[src/rtl/mc_control_fsm.sv]
// Main control FSM for the multi-cycle MIPS datapath: Moore decode of the current
// state into register enables and mux selects. Define MC_MEM_WAIT_EN for memory wait states.
module mc_control_fsm #(
    parameter int OP_W = 6,
    parameter int ST_W = 4
) (
    input  logic            clk,
    input  logic            reset,
    input  logic [OP_W-1:0] opcode,
`ifdef MC_MEM_WAIT_EN
    input  logic            mem_ready,
`endif
    output logic            pc_write,
    output logic            pc_write_cond,
    output logic            iord,
    output logic            mem_read,
    output logic            mem_write,
    output logic            ir_write,
    output logic            mem_to_reg,
    output logic            reg_dst,
    output logic            reg_write,
    output logic            alu_src_a,
    output logic [1:0]      alu_src_b,
    output logic [1:0]      alu_op,
    output logic [1:0]      pc_source,
    output logic [ST_W-1:0] state
);

    typedef enum logic [ST_W-1:0] {
        S_FETCH     = ST_W'(0),
        S_DECODE    = ST_W'(1),
        S_MEM_ADDR  = ST_W'(2),
        S_MEM_READ  = ST_W'(3),
        S_MEM_WB    = ST_W'(4),
        S_MEM_WRITE = ST_W'(5),
        S_EXECUTE   = ST_W'(6),
        S_ALU_WB    = ST_W'(7),
        S_BRANCH    = ST_W'(8),
        S_JUMP      = ST_W'(9),
        S_ADDI_EX   = ST_W'(10),
        S_ADDI_WB   = ST_W'(11)
    } state_t;

    typedef struct packed {
        logic       pc_write;
        logic       pc_write_cond;
        logic       iord;
        logic       mem_read;
        logic       mem_write;
        logic       ir_write;
        logic       mem_to_reg;
        logic       reg_dst;
        logic       reg_write;
        logic       alu_src_a;
        logic [1:0] alu_src_b;
        logic [1:0] alu_op;
        logic [1:0] pc_source;
    } ctrl_t;

    localparam logic [OP_W-1:0] OP_RTYPE = OP_W'(6'b000000);
    localparam logic [OP_W-1:0] OP_J     = OP_W'(6'b000010);
    localparam logic [OP_W-1:0] OP_BEQ   = OP_W'(6'b000100);
    localparam logic [OP_W-1:0] OP_ADDI  = OP_W'(6'b001000);
    localparam logic [OP_W-1:0] OP_LW    = OP_W'(6'b100011);
    localparam logic [OP_W-1:0] OP_SW    = OP_W'(6'b101011);

    state_t state_q, state_d;
    ctrl_t  ctrl_q, ctrl_v;
    logic   mem_rdy;
    logic   fetch_wait;

`ifdef MC_MEM_WAIT_EN
    assign mem_rdy = mem_ready;
`else
    assign mem_rdy = 1'b1;
`endif

    // Control word for a given state; unused codes decode to all zeros.
    function automatic ctrl_t ctrl_of(input state_t s);
        ctrl_t c;
        c = '0;
        case (s)
            S_FETCH: begin
                c.mem_read  = 1'b1;
                c.ir_write  = 1'b1;
                c.alu_src_b = 2'b01;
                c.pc_write  = 1'b1;
            end
            S_DECODE: c.alu_src_b = 2'b11;
            S_MEM_ADDR, S_ADDI_EX: begin
                c.alu_src_a = 1'b1;
                c.alu_src_b = 2'b10;
            end
            S_MEM_READ: begin
                c.mem_read = 1'b1;
                c.iord     = 1'b1;
            end
            S_MEM_WB: begin
                c.reg_write  = 1'b1;
                c.mem_to_reg = 1'b1;
            end
            S_MEM_WRITE: begin
                c.mem_write = 1'b1;
                c.iord      = 1'b1;
            end
            S_EXECUTE: begin
                c.alu_src_a = 1'b1;
                c.alu_op    = 2'b10;
            end
            S_ALU_WB: begin
                c.reg_dst   = 1'b1;
                c.reg_write = 1'b1;
            end
            S_BRANCH: begin
                c.alu_src_a     = 1'b1;
                c.alu_op        = 2'b01;
                c.pc_source     = 2'b01;
                c.pc_write_cond = 1'b1;
            end
            S_JUMP: begin
                c.pc_source = 2'b10;
                c.pc_write  = 1'b1;
            end
            S_ADDI_WB: c.reg_write = 1'b1;
            default: c = '0;
        endcase
        return c;
    endfunction

    always_comb begin
        state_d = S_FETCH;
        case (state_q)
            S_FETCH: state_d = mem_rdy ? S_DECODE : S_FETCH;
            S_DECODE: begin
                case (opcode)
                    OP_LW, OP_SW: state_d = S_MEM_ADDR;
                    OP_RTYPE:     state_d = S_EXECUTE;
                    OP_BEQ:       state_d = S_BRANCH;
                    OP_J:         state_d = S_JUMP;
                    OP_ADDI:      state_d = S_ADDI_EX;
                    default:      state_d = S_FETCH;
                endcase
            end
            S_MEM_ADDR:  state_d = (opcode == OP_SW) ? S_MEM_WRITE : S_MEM_READ;
            S_MEM_READ:  state_d = mem_rdy ? S_MEM_WB : S_MEM_READ;
            S_MEM_WRITE: state_d = mem_rdy ? S_FETCH : S_MEM_WRITE;
            S_EXECUTE:   state_d = S_ALU_WB;
            S_ADDI_EX:   state_d = S_ADDI_WB;
            default:     state_d = S_FETCH;
        endcase
    end

    // Control word is registered alongside the state so outputs come straight from flops.
    always_ff @(posedge clk) begin
        if (reset) begin
            state_q <= S_FETCH;
            ctrl_q  <= ctrl_of(S_FETCH);
        end else begin
            state_q <= state_d;
            ctrl_q  <= ctrl_of(state_d);
        end
    end

    // Reset blanks every strobe immediately; a fetch waiting on memory must not latch IR or bump PC.
    assign ctrl_v     = reset ? '0 : ctrl_q;
    assign fetch_wait = (state_q == S_FETCH) && !mem_rdy;

    assign pc_write      = ctrl_v.pc_write && !fetch_wait;
    assign ir_write      = ctrl_v.ir_write && !fetch_wait;
    assign pc_write_cond = ctrl_v.pc_write_cond;
    assign iord          = ctrl_v.iord;
    assign mem_read      = ctrl_v.mem_read;
    assign mem_write     = ctrl_v.mem_write;
    assign mem_to_reg    = ctrl_v.mem_to_reg;
    assign reg_dst       = ctrl_v.reg_dst;
    assign reg_write     = ctrl_v.reg_write;
    assign alu_src_a     = ctrl_v.alu_src_a;
    assign alu_src_b     = ctrl_v.alu_src_b;
    assign alu_op        = ctrl_v.alu_op;
    assign pc_source     = ctrl_v.pc_source;
    assign state         = state_q;

    a_mem_excl: assert property (@(posedge clk) !(mem_read && mem_write));
    a_wr_excl:  assert property (@(posedge clk) !(reg_write && ir_write));

endmodule
[config.mk]
export PLATFORM = asap7
export DESIGN_NAME = mc_control_fsm
export DESIGN_NICKNAME = d
export VERILOG_FILES = /design/src/rtl/mc_control_fsm.sv
export SDC_FILE = /design/constraint.sdc
export NUM_CORES = 1
export LEC_CHECK = 0
export BUFFER_PORTS_ARGS = -buffer_cell BUFx2_ASAP7_75t_R
export CORE_UTILIZATION = 50
export CORNER = TC
export CTS_CLUSTER_DIAMETER = 40
export DETAILED_ROUTE_END_ITERATION = 8
export GPL_TIMING_DRIVEN = 0
export PLACE_DENSITY = 0.76
export SLEW_MARGIN = 15
export SYNTH_ARGS = -nofsm -noshare
export SYNTH_HDL_FRONTEND = slang
export SYNTH_SLANG_ARGS = --single-unit
export TNS_END_PERCENT = 10
[constraint.sdc]
# times in ps, capacitances in fF
create_clock -name clk -period 480 [get_ports clk]
set_input_delay 96 -clock clk [delete_from_list [all_inputs] [get_ports clk]]
set_output_delay 96 -clock clk [all_outputs]
set_load 2 [all_outputs]
After elaboration in Yosys (flattened, before gate mapping):

Index checks and enable logic that the tools add are counted.

* equal/unequal tests: 21
* multiplexer cells: 17
* reduce and logical (&&, ||, !) cells: 10

Operators by type and width (number)
* $pmux W4 S6: 1
* $eq A4 B3 Y1 const B: 5
* $eq A4 B4 Y1 const B: 5
* $pmux W4 S5: 1
* $eq A4 B2 Y1 const B: 4
* $mux W16: 1
* $eq A6 B6 Y1 const B: 2
* $mux W1: 10
* $reduce_or A2 Y1: 5
* $eq A4 B1 Y1 const B: 2
* $logic_not A4 Y1: 2
* $pmux W2 S2: 2
* $eq A6 B2 Y1 const B: 1
* $eq A6 B3 Y1 const B: 1
* $eq A6 B4 Y1 const B: 1
* $logic_not A6 Y1: 1
* $pmux W2 S3: 1
* $reduce_or A4 Y1: 1
* $mux W3: 1
* $reduce_or A3 Y1: 1

* bits in registers: 20
* output and inout bits: 20
* word-level logic and storage cells: 62

Depth between registers and ports, before layout:

Gate-level depths: netlist of the first run.

* depth in word-level cells: 7
* depth in mapped cells: 6
* mapped depth without buffers: 5

Worst setup path before layout of the first run:

OpenSTA, ideal clock, no wires.

* kind: input port to output port
* from: in reset
* to: out alu_src_a
* cell stages on the path: 4
* arrival: 228.5 ps
* setup slack: 155.5 ps
* data required time: 384.0 ps
* path buffers: 3
* path through: BUFx2 BUFx2 BUFx2 NOR2x1

* word-level cells in the longest chain between the ends: 1

Ends and longest elaborated chain
* start, declared: line 8 `input logic reset,`
* $mux W16: line 165 `assign ctrl_v = reset ? '0 : ctrl_q;`
* end, declared: line 22 `output logic alu_src_a,`

Every way passes these cells.

Worst setup path in the final report of the first run:

* from: in reset
* to: out mem_write

* word-level cells in the longest chain between the ends: 1

Ends and longest elaborated chain
* $mux W16: line 165
* end, declared: line 17 `output logic mem_write,`

Every way passes these cells.

==> results of run 1 <==
## flip-flops by register name (all words and copies together) (netlist names)
register and flops:
ctrl_q 16, state 4
## layout make-up
class / count / area (µm²) / area share [%]
plain buffers: 6 / 0.569 / 3.15
clock buffers: 4 / 0.335 / 1.85
well taps: 38 / 1.11 / 6.13
flip-flops and latches: 20 / 5.83 / 32.3
multi-input cells: 71 / 7.54 / 41.7
repair buffers: 27 / 1.97 / 10.9
inverters: 16 / 0.729 / 4.03
## power groups by stage
stage                     clock (µW)  combinational [µW]  sequential (µW)
after CTS                       24.9                13.9             51.2
after global routing            26.5                14.6             51.2
after floorplan                    0                10.1             53.3
final                           24.6                13.9             51.2
after global placement             0                13.8             53.3
after detailed placement           0                13.9             53.4
## worst reg2reg max path, stage by stage, from the launching register on
cell and delay, ps:
DFFHQNx1 76, INVx2 29, NAND2x1 21, OR4x1 60
OA211x2 56, AO32x1 35
## final timing paths
check,start,to,slack [ps]
setup / recovery,reset,mem_write,109
hold reg to reg,state[1]$_SDFF_PP0_,ctrl_q[9]$_SDFF_PP0_,78
hold / removal,opcode[1],ctrl_q[3]$_SDFF_PP0_,73
setup reg to reg,state[1]$_SDFF_PP0_,ctrl_q[12]$_SDFF_PP1_,205
## routing by layer
layer  part of all wire [%]  wire [µm]  vias up
M7                        0          0        -
M6                        0          0        0
M5                      3.8          9        0
M4                      9.2         22       14
M3                       49        118       63
M2                       38         90      512
M1                        -          -      448
## stage by stage
| step | instance area, µm² | std cells | worst slack (ps) | utilization, % |
|---|---|---|---|---|
| final | 18.1 | 182 | 109 | 65.9 |
| after global routing | 18.1 | 182 | 99.6 | 65.9 |
| after CTS | 18.1 | 182 | 108 | 65.9 |
| after detailed placement | 17.7 | 178 | 108 | 64.7 |
| after global placement | 17.7 | 178 | 111 | 64.7 |
| after floorplan | 14.7 | 113 | 156 | - |
## cells by family (layout without fill, tap and decap cells)
logic type,Yosys count,in the layout
buf+inv,22,53
xor+xnor,3,3
compound gates,17,17
simple gates,50,50
flops,20,20
fa+ha+maj,1,1
## placed cells by master (no fill, tap or decap), types with 2 or more instances in the layout
cell type,count
INVx1,14
AO21x1,2
NAND2x1,5
AOI211x1,3
AOI22x1,2
AO22x1,2
OA211x2,2
BUFx4f,2
NOR2x1,18
OR4x2,2
OR3x1,4
OR4x1,7
INVx2,2
XNOR2x2,3
AND2x2,5
AND3x1,3
DFFHQNx1,20
BUFx2,33
AND4x1,2
OR5x1,2
AO32x1,2
## cell usage after synthesis
library cell  number
DFFHQNx1          20
NOR2x1            18
INVx1             14
OR4x1              7
AND2x2             5
NAND2x1            5
OR3x1              4
AND3x1             3
AOI211x1           3
BUFx2              3
XNOR2x2            3
AND4x1             2
AO21x1             2
AO22x1             2
AO32x1             2
AOI22x1            2
INVx2              2
OA211x2            2
OR4x2              2
OR5x1              2
AND5x1             1
AO21x2             1
AO31x2             1
BUFx3              1
BUFx4f             1
BUFx6f             1
MAJx2              1
OA21x2             1
OAI21x1            1
OR2x2              1
==> key figures, run 1 <==
Synthesis
  – Synth top area cells: DFFHQNx1 (40%), NOR2x1 (11%), OR4x1 (4.9%)
  – Simple-gate area share of the yosys netlist: 31.7%
  – Yosys top cell area share: 39.8%
  – Syn. warnings: 1
  – Compound-cell area share of the yosys netlist: 15.5%
  – Largest family of logic cells by synthesized area: simple AND/OR/NAND/NOR gates
  – Synth Register Bits: 20
  – Post-synthesis cell count: 113
  – Largest area contributor in the netlist: DFFHQNx1
  – Avg Inst Size Synth: 0.130 µm²
  – Syn nets: 121
  – XOR/XNOR Fraction of Synth Area: 3.28%
  – Post-synthesis sequential area ratio: 39.8%
  – Cell area after synthesis: 14.7 µm²
  – Synth unique cells: 30
  – Adder-Cell Fraction of Synth Area: 0.895%

Placed design
  – Buffers added on ports: 27
  – DP HPWL: 201 µm
  – Final Wtd Congestion: 0.477

Timing
  – WHS: 72.5 ps
  – RSZ-0062 raised after global routing: no
  – Final Skew: 3.39 ps
  – Final Max Slew Viols: 0
  – Final Hold Vio Count: 0
  – Final period util: 77.3%
  – Final Setup Violations: 0
  – Final Critical Period: 371 ps
  – Max_slew headroom: 82.4%
  – Top achievable clock speed: 2690 MHz
  – Worst Max-Slew Pin Slew: 56.3 ps
  – Sum Neg Setup Slack: 0 ps

Global routing
  – M4 Use GR: 2.32%
  – M2 Use GR: 11.8%
  – Global-route wire length before repair: 416 µm
  – Largest net degree at the start of global routing: 12
  – Busiest grt layer: M2
  – GRT overflow: 0
  – M3 usage in global routing: 11.2%
  – Vias in the first global route: 968
  – GRT Overall Usage: 5.66%

Run status
  – Status: complete, no violations

Pwr
  – Lkg Pwr: 0.0159 µW
  – Max rail drop VDD: 2.41 mV
  – Combinational fraction of design power: 15.5%
  – Pwr Total: 89.7 µW
  – Power Density: 4960 nW/µm²
  – Share of power burned in registers: 57.0%
  – Sw frac: 25.3%
  – Net Sw Power: 22.7 µW
  – Int Power: 67.0 µW
  – Clock power share: 27.4%

Floorplanning
  – Die Area: 55.0 µm²
  – Die Height: 7.42 µm
  – Die width: 7.42 µm
  – Core Box Area: 27.4 µm²
  – I/O Pins: 28
  – FP Rows: 19
  – Starting Density: 53.5%

Setup path
  – Levels on crit path: 6
  – CP max FO: 10
  – Crit-path most repeated cell: BUFx2
  – FF-to-FF path depth: 5
  – Critical path class: in2out
  – Slowest stage delay, CP: 49 ps
  – Crit path cell chain: BUFx2 -> BUFx2 -> BUFx2 -> BUFx2 -> NOR2x1 -> BUFx2
  – CP max-delay cell: BUFx2
  – CP required: 384 ps
  – Startpoint types: input port
  – WP buf/inv: 5
  – Critical path data arrival time: 275 ps
  – Crit path max-delay family: buffers and inverters
  – CP Capture Type: primary output

Final layout
  – Antenna diodes: 0
  – Layout area overhead: 23.3%
  – Share of cells above drive strength 1: 38.9%
  – Fillers: 147
  – Layout Nets: 153

Routing
  – Routed length per instance: 1.32 µm
  – Vias per std cell: 5.70
  – First DRT Iteration DRCs: 14
  – Residual DRC: 0
  – Pre-antenna DRT Iters: 2
  – Routed WL: 240 µm
  – Post-DRT Antenna Nets: 0
  – DR vias: 1037

CTS
  – H-tree depth: 1
  – Max clock buf depth: 2
  – Hold-fix buffer count after cts: 0
  – CTS Root Cell: BUFx2
  – CTS tree: built
  – Postcts setup bufs: 0
  – Worst skew pair latency: 46 ps
  – Post-CTS Resized: 0
  – CTS Sinks: 20
  – TritonCTS Buffers: 3
  – Clock slew at reported path FFs: 32 ps

Worst hold path
  – Tightest Hold Check Type: in2reg
  – WHS Path Cells: 3

Flow run
  – Max cap viols: 0
Power figures use the tool's default switching activity.
==> run 2: changes to the inputs <==
- ABC_AREA: default -> 1
- clock period: 480 -> 380 ps (I/O delays scaled with it)
==> run 2 against run 1 <==
Net effect: utilization fell by 2.8 points; sequential power grew 26%; cell area up 2.9%; sequential cell count did not move; clock power rose by 20%; register-to-register slack worse by 73 ps; cell count rose by 6.0%; critical path type unchanged; critical endpoint is now reg_dst; combinational power rose by 30%; setup slack worse by 18 ps.
==> key figures, run 2 <==
Run status
  – Status: complete, no violations

Global routing
  – Vias in the first global route: 1044
  – GRT Overall Usage: 5.33%
  – Global-route wire length before repair: 400 µm
  – Largest net degree at the start of global routing: 13
  – GRT overflow: 0

Timing
  – Final period util: 76.1%
  – Final Hold Vio Count: 0
  – Final Skew: 4.28 ps
  – Final Max Slew Viols: 0
  – Max_slew headroom: 82.8%
  – RSZ-0062 raised after global routing: no
  – Top achievable clock speed: 3460 MHz
  – Final Setup Violations: 0
  – Worst Max-Slew Pin Slew: 55.0 ps
  – Sum Neg Setup Slack: 0 ps
  – Final Critical Period: 289 ps

Synthesis
  – Adder-Cell Fraction of Synth Area: 0%
  – XOR/XNOR Fraction of Synth Area: 1.06%
  – Ys flop type: DFFHQNx1
  – Syn. warnings: 1
  – Simple-gate area share of the yosys netlist: 45.1%
  – Syn nets: 130
  – Synth unique cells: 20
  – Most frequent cell after synthesis: NOR2x1
  – Commonest cells in the netlist: NOR2x1 (33), DFFHQNx1 (20), NAND2x1 (14)
  – Avg Inst Size Synth: 0.124 µm²
  – Post-synthesis sequential area ratio: 38.4%
  – Cell area after synthesis: 15.2 µm²
  – Largest family of logic cells by synthesized area: simple AND/OR/NAND/NOR gates
  – Yosys top cell area share: 38.4%
  – Fraction of registers with async set/reset: 0%
  – Synth Register Bits: 20
  – Post-synthesis cell count: 122
  – Largest area contributor in the netlist: DFFHQNx1
  – Compound-cell area share of the yosys netlist: 8.84%
  – Synth top area cells: DFFHQNx1 (38%), NOR2x1 (19%), NAND2x1 (8.1%)

Setup path
  – FF-to-FF path depth: 8
  – CP required: 304 ps
  – CP max FO: 10
  – CP Capture Type: primary output
  – Critical path data arrival time: 213 ps
  – Critical Path Source: reset
  – Startpoint types: input port
  – Critical path class: in2out
  – Crit Reg-Reg Startpoint: state[2]$_SDFF_PP0_

Pwr
  – Combinational fraction of design power: 16.2%
  – Share of power burned in registers: 57.6%
  – Max rail drop VDD: 3.01 mV
  – Pwr Total: 112 µW
  – Net Sw Power: 32.4 µW
  – Int Power: 79.7 µW
  – Power Density: 6020 nW/µm²
  – Sw frac: 28.9%
  – Lkg Pwr: 0.0160 µW
  – Clock power share: 26.2%

CTS
  – Post-CTS Resized: 0
  – CTS tree: built
  – Clock slew at reported path FFs: 36 ps
  – TritonCTS Buffers: 3
  – Max clock buf depth: 2
  – Worst skew pair latency: 48 ps
  – Postcts setup bufs: 0
  – H-tree depth: 1
  – CTS Sinks: 20
  – Hold-fix buffer count after cts: 0
  – CTS Root Cell: BUFx2

Final layout
  – Max reg flops: 16
  – Layout area overhead: 22.6%
  – Final core occ: 63.2%
  – Commonest cells after routing, fill and taps aside: NOR2x1 (33), BUFx2 (32), DFFHQNx1 (20)
  – Commonest non-fill, non-tap cell in the layout: NOR2x1
  – Antenna diodes: 0
  – Top reg by flops: ctrl_q
  – Share of cells above drive strength 1: 36.6%
  – Layout Nets: 162

Routing
  – Routed WL: 227 µm
  – Residual DRC: 0
  – Vias per std cell: 5.07
  – First DRT Iteration DRCs: 11
  – Post-DRT Antenna Nets: 0
  – Pre-antenna DRT Iters: 2
  – Routed length per instance: 1.18 µm
  – DR vias: 978

Floorplanning
  – Starting Density: 51.5%
  – FP Rows: 20
  – Die width: 7.51 µm
  – I/O Pins: 28
  – Die Height: 7.51 µm
  – Die Area: 56.4 µm²
  – Core Box Area: 29.5 µm²

Placed design
  – Final Wtd Congestion: 0.468
  – Buffers added on ports: 27
  – DP HPWL: 200 µm

Flow run
  – Max cap viols: 0

Worst hold path
  – WHS Path Cells: 3
  – Hold path start: reset
  – Tightest Hold Check Type: in2reg
[run 2: cell types whose count changed in the layout (fill, tap and decap cells not counted), moves of 3 or more]
| cell | change |
|---|---|
| INVx2 | +3 |
| INVx1 | -5 |
| OR4x1 | -6 |
| AND3x1 | +3 |
| AOI21x1 | +6 |
| OR3x1 | -4 |
| NOR2x1 | +15 |
| AOI211x1 | -3 |
| NAND2x1 | +9 |
| NAND2x2 | +5 |
| OAI21x1 | +3 |
[run 2: final timing paths]
path | end | slack (ps)
worst min register to register | ctrl_q[5]$_SDFF_PP0_ | 87
worst max register to register | ctrl_q[12]$_SDFF_PP1_ | 132
worst max-delay path | reg_dst | 91
worst min-delay path | ctrl_q[5]$_SDFF_PP0_ | 51
[run 2: cell families after synthesis]
group / count (synthesis)
simple gates: 71
flops: 20
buf+inv: 18
compound gates: 12
xor+xnor: 1
[run 2: metrics by stage]
stage | hold WS (ps) | setup slack (ps) | area, µm² | instances
after floorplan | 87.2 | 136 | 15.2 | 122
after global placement | 87.3 | 91.3 | 18.3 | 189
after detailed placement | 88.1 | 89.3 | 18.3 | 189
after CTS | 52.1 | 89.0 | 18.6 | 193
after global routing | 52.0 | 82.7 | 18.6 | 193
final | 51.1 | 90.6 | 18.6 | 193
[run 2: cell type report]
type                       count  area, µm²
timing repair buffer          27       1.97
sequential                    20       5.83
clock buffer                   3      0.219
tap                           40       1.17
clock inverter                 1     0.0729
multi-input combinational     84       8.34
fill                         173       10.8
buffer                         3      0.233
inverter                      15      0.773
[run 2: per-layer routing]
layer / up-vias / wire length (µm) / global-route usage, %
M2: 483 / 88 / 10.3
M5: 0 / 13 / 2.30
M3: 43 / 108 / 11.1
M1: 431 / - / -
M7: - / 0 / 0
M4: 21 / 17 / 2.18
M6: 0 / 0 / 0
[run 2: worst max-delay path, cell delays in order]
cell and delay (ps):
BUFx2 18, BUFx3 30, BUFx2 46, NOR2x1 16
BUFx2 24
[run 2: power groups by stage]
stage,logic (µW),clock network (µW),registers (µW)
3_3_place_gp,18.1,0,67.3
4_1_cts,18.3,29.8,64.5
5_1_grt,19.1,31.7,64.6
3_5_place_dp,18.3,0,67.3
6_report,18.1,29.4,64.5
2_1_floorplan,13.4,0,67.2
==> run 3: changes to the inputs <==
- ABC_AREA: 1 -> 0
- clock period: 380 -> 288 ps (I/O delays scaled with it)
==> run 3 against run 2 <==
Net effect: setup slack got worse by 77 ps; cell count down 6.2%; worst hold slack lost 17 ps; die area decreased by 2.5%; largest cell class unchanged.
==> key figures, run 3 (synthesized netlist as in run 1, its figures left out) <==
Run status
  – Status: complete, no violations

Final layout
  – Commonest non-fill, non-tap cell in the layout: BUFx2
  – Layout Nets: 152
  – Top reg by flops: ctrl_q
  – Share of cells above drive strength 1: 38.5%
  – Commonest cells after routing, fill and taps aside: BUFx2 (32), DFFHQNx1 (20), NOR2x1 (18)
  – Layout area overhead: 22.8%
  – Max reg flops: 16
  – Antenna diodes: 0

Pwr
  – Lkg Pwr: 0.0158 µW
  – Max rail drop VDD: 4.02 mV
  – Power Density: 8300 nW/µm²
  – Pwr Total: 149 µW

Placed design
  – Buffers added on ports: 27
  – Final Wtd Congestion: 0.477
  – DP Worst Slack: -7.65 ps
  – DP HPWL: 201 µm

Setup path
  – CP max FO: 7
  – CP max-delay cell: DFFHQNx1
  – Critical path class: reg2reg
  – Startpoint types: flip-flop
  – Levels on crit path: 5
  – FF-to-FF End: ctrl_q[12]$_SDFF_PP1_
  – Crit path to: ctrl_q[12]$_SDFF_PP1_
  – Crit path cell chain: INVx2 -> NAND2x1 -> OR4x1 -> OA211x2 -> AO32x1
  – Slowest stage delay, CP: 76 ps
  – R2R Setup Slk: 14 ps
  – FF-to-FF path depth: 5
  – WP buf/inv: 1
  – CP Capture Type: flip-flop
  – Critical path data arrival time: 321 ps
  – CP required: 335 ps
  – Crit path max-delay family: compound AO/OA/AOI/OAI gates
  – Critical Path Source: state[1]$_SDFF_PP0_
  – Crit Reg-Reg Startpoint: state[1]$_SDFF_PP0_

Worst hold path
  – Tightest Hold Check Type: in2reg

Routing
  – Residual DRC: 0
  – Wire length on M3: 115 µm
  – Routed length per instance: 1.31 µm
  – Routed wl M4: 20 µm
  – Pre-antenna DRT Iters: 2
  – Vias per std cell: 5.62
  – DRT M2 WL: 91 µm
  – Routed WL: 238 µm
  – First DRT Iteration DRCs: 7
  – DR vias: 1017
  – Post-DRT Antenna Nets: 0

Timing
  – RSZ-0062 raised after global routing: no
  – Final Setup Violations: 0
  – Final setup margin: 14.0 ps
  – Final Max Slew Viols: 0
  – Final period util: 95.1%
  – Final Skew: 3.32 ps
  – Top achievable clock speed: 3650 MHz
  – Max_slew headroom: 69.8%
  – Worst Max-Slew Pin Slew: 96.6 ps
  – Final Hold Vio Count: 0
  – Final Critical Period: 274 ps

Global routing
  – GRT Overall Usage: 5.64%
  – Largest net degree at the start of global routing: 20
  – Global-route wire length before repair: 414 µm
  – Vias in the first global route: 965
  – GRT overflow: 0

CTS
  – H-tree depth: 1
  – TritonCTS Buffers: 3
  – CTS tree: built
  – Max clock buf depth: 2
  – CTS Root Cell: BUFx2
  – Postcts setup bufs: 0
  – Clock slew at reported path FFs: 32 ps
  – Post-CTS Resized: 0
  – CTS Sinks: 20
  – Worst skew pair latency: 46 ps

Floorplanning
  – I/O Pins: 28
  – Die Area: 55.0 µm²
  – FP Rows: 19
  – Die Height: 7.42 µm
  – Starting Density: 53.5%
  – Core Box Area: 27.4 µm²
  – Die width: 7.42 µm

Flow run
  – Max cap viols: 0
-- run 3: tightest hold or removal path, stage by stage --
cell   delay (ps)
BUFx2          19
OR4x1          16
INVx1           6
-- run 3: per-layer routing --
metal / GRT usage, % / vias to the layer above / part of all wire, %
M4: 2.32 / 14 / 8.4
M2: 11.8 / 501 / 38
M7: 0 / - / 0
M1: - / 446 / -
M6: 0 / 0 / 0
M3: 11.1 / 56 / 48
M5: 2.37 / 0 / 4.2
-- run 3: metrics by stage --
stage / std cells / utilization [%] / TNS, ps / cell area, µm² / hold slack, ps
2_1_floorplan: 113 / - / 0 / 14.7 / 64.9
3_3_place_gp: 178 / 64.7 / -38.5 / 17.7 / 80.9
3_5_place_dp: 178 / 64.7 / -56.8 / 17.7 / 80.7
4_1_cts: 181 / 65.7 / 0 / 18.0 / 33.2
5_1_grt: 181 / 65.7 / 0 / 18.0 / 32.2
6_report: 181 / 65.7 / 0 / 18.0 / 34.0
-- run 3: layout make-up --
class | instances | area [µm²]
buffer | 5 | 0.496
timing repair buffer | 27 | 1.97
tap | 38 | 1.11
inverter | 16 | 0.729
fill | 148 | 9.42
multi-input combinational | 71 | 7.54
clock buffer | 4 | 0.335
sequential | 20 | 5.83
-- run 3: worst min path at each step --
| stage | from | endpoint | slack, ps | depth (start not counted) |
|---|---|---|---|---|
| after floorplan | opcode[1] | ctrl_q[3]$_SDFF_PP0_ | 65 | 2 |
| after global placement | state[2]$_SDFF_PP0_ | ctrl_q[8]$_SDFF_PP0_ | 81 | 3 |
| after detailed placement | state[1]$_SDFF_PP0_ | ctrl_q[9]$_SDFF_PP0_ | 81 | 2 |
| after CTS | opcode[1] | ctrl_q[3]$_SDFF_PP0_ | 33 | 3 |
| after global routing | opcode[1] | ctrl_q[3]$_SDFF_PP0_ | 32 | 3 |
| final | opcode[1] | ctrl_q[3]$_SDFF_PP0_ | 34 | 3 |
-- run 3: power by group --
group | leakage [µW] | internal, µW | switching, µW
Clock | 0.000341 | 17.1 | 24.0
Sequential | 0.00442 | 84.2 | 1.15
Combinational | 0.0110 | 10.3 | 12.7
Total | 0.0158 | 112 | 37.8
-- run 3: timing repair --
action	4_1_cts	5_1_grt
setup endpoints to repair	10	0
hold endpoints to repair	0	0
hold buffers	0	0
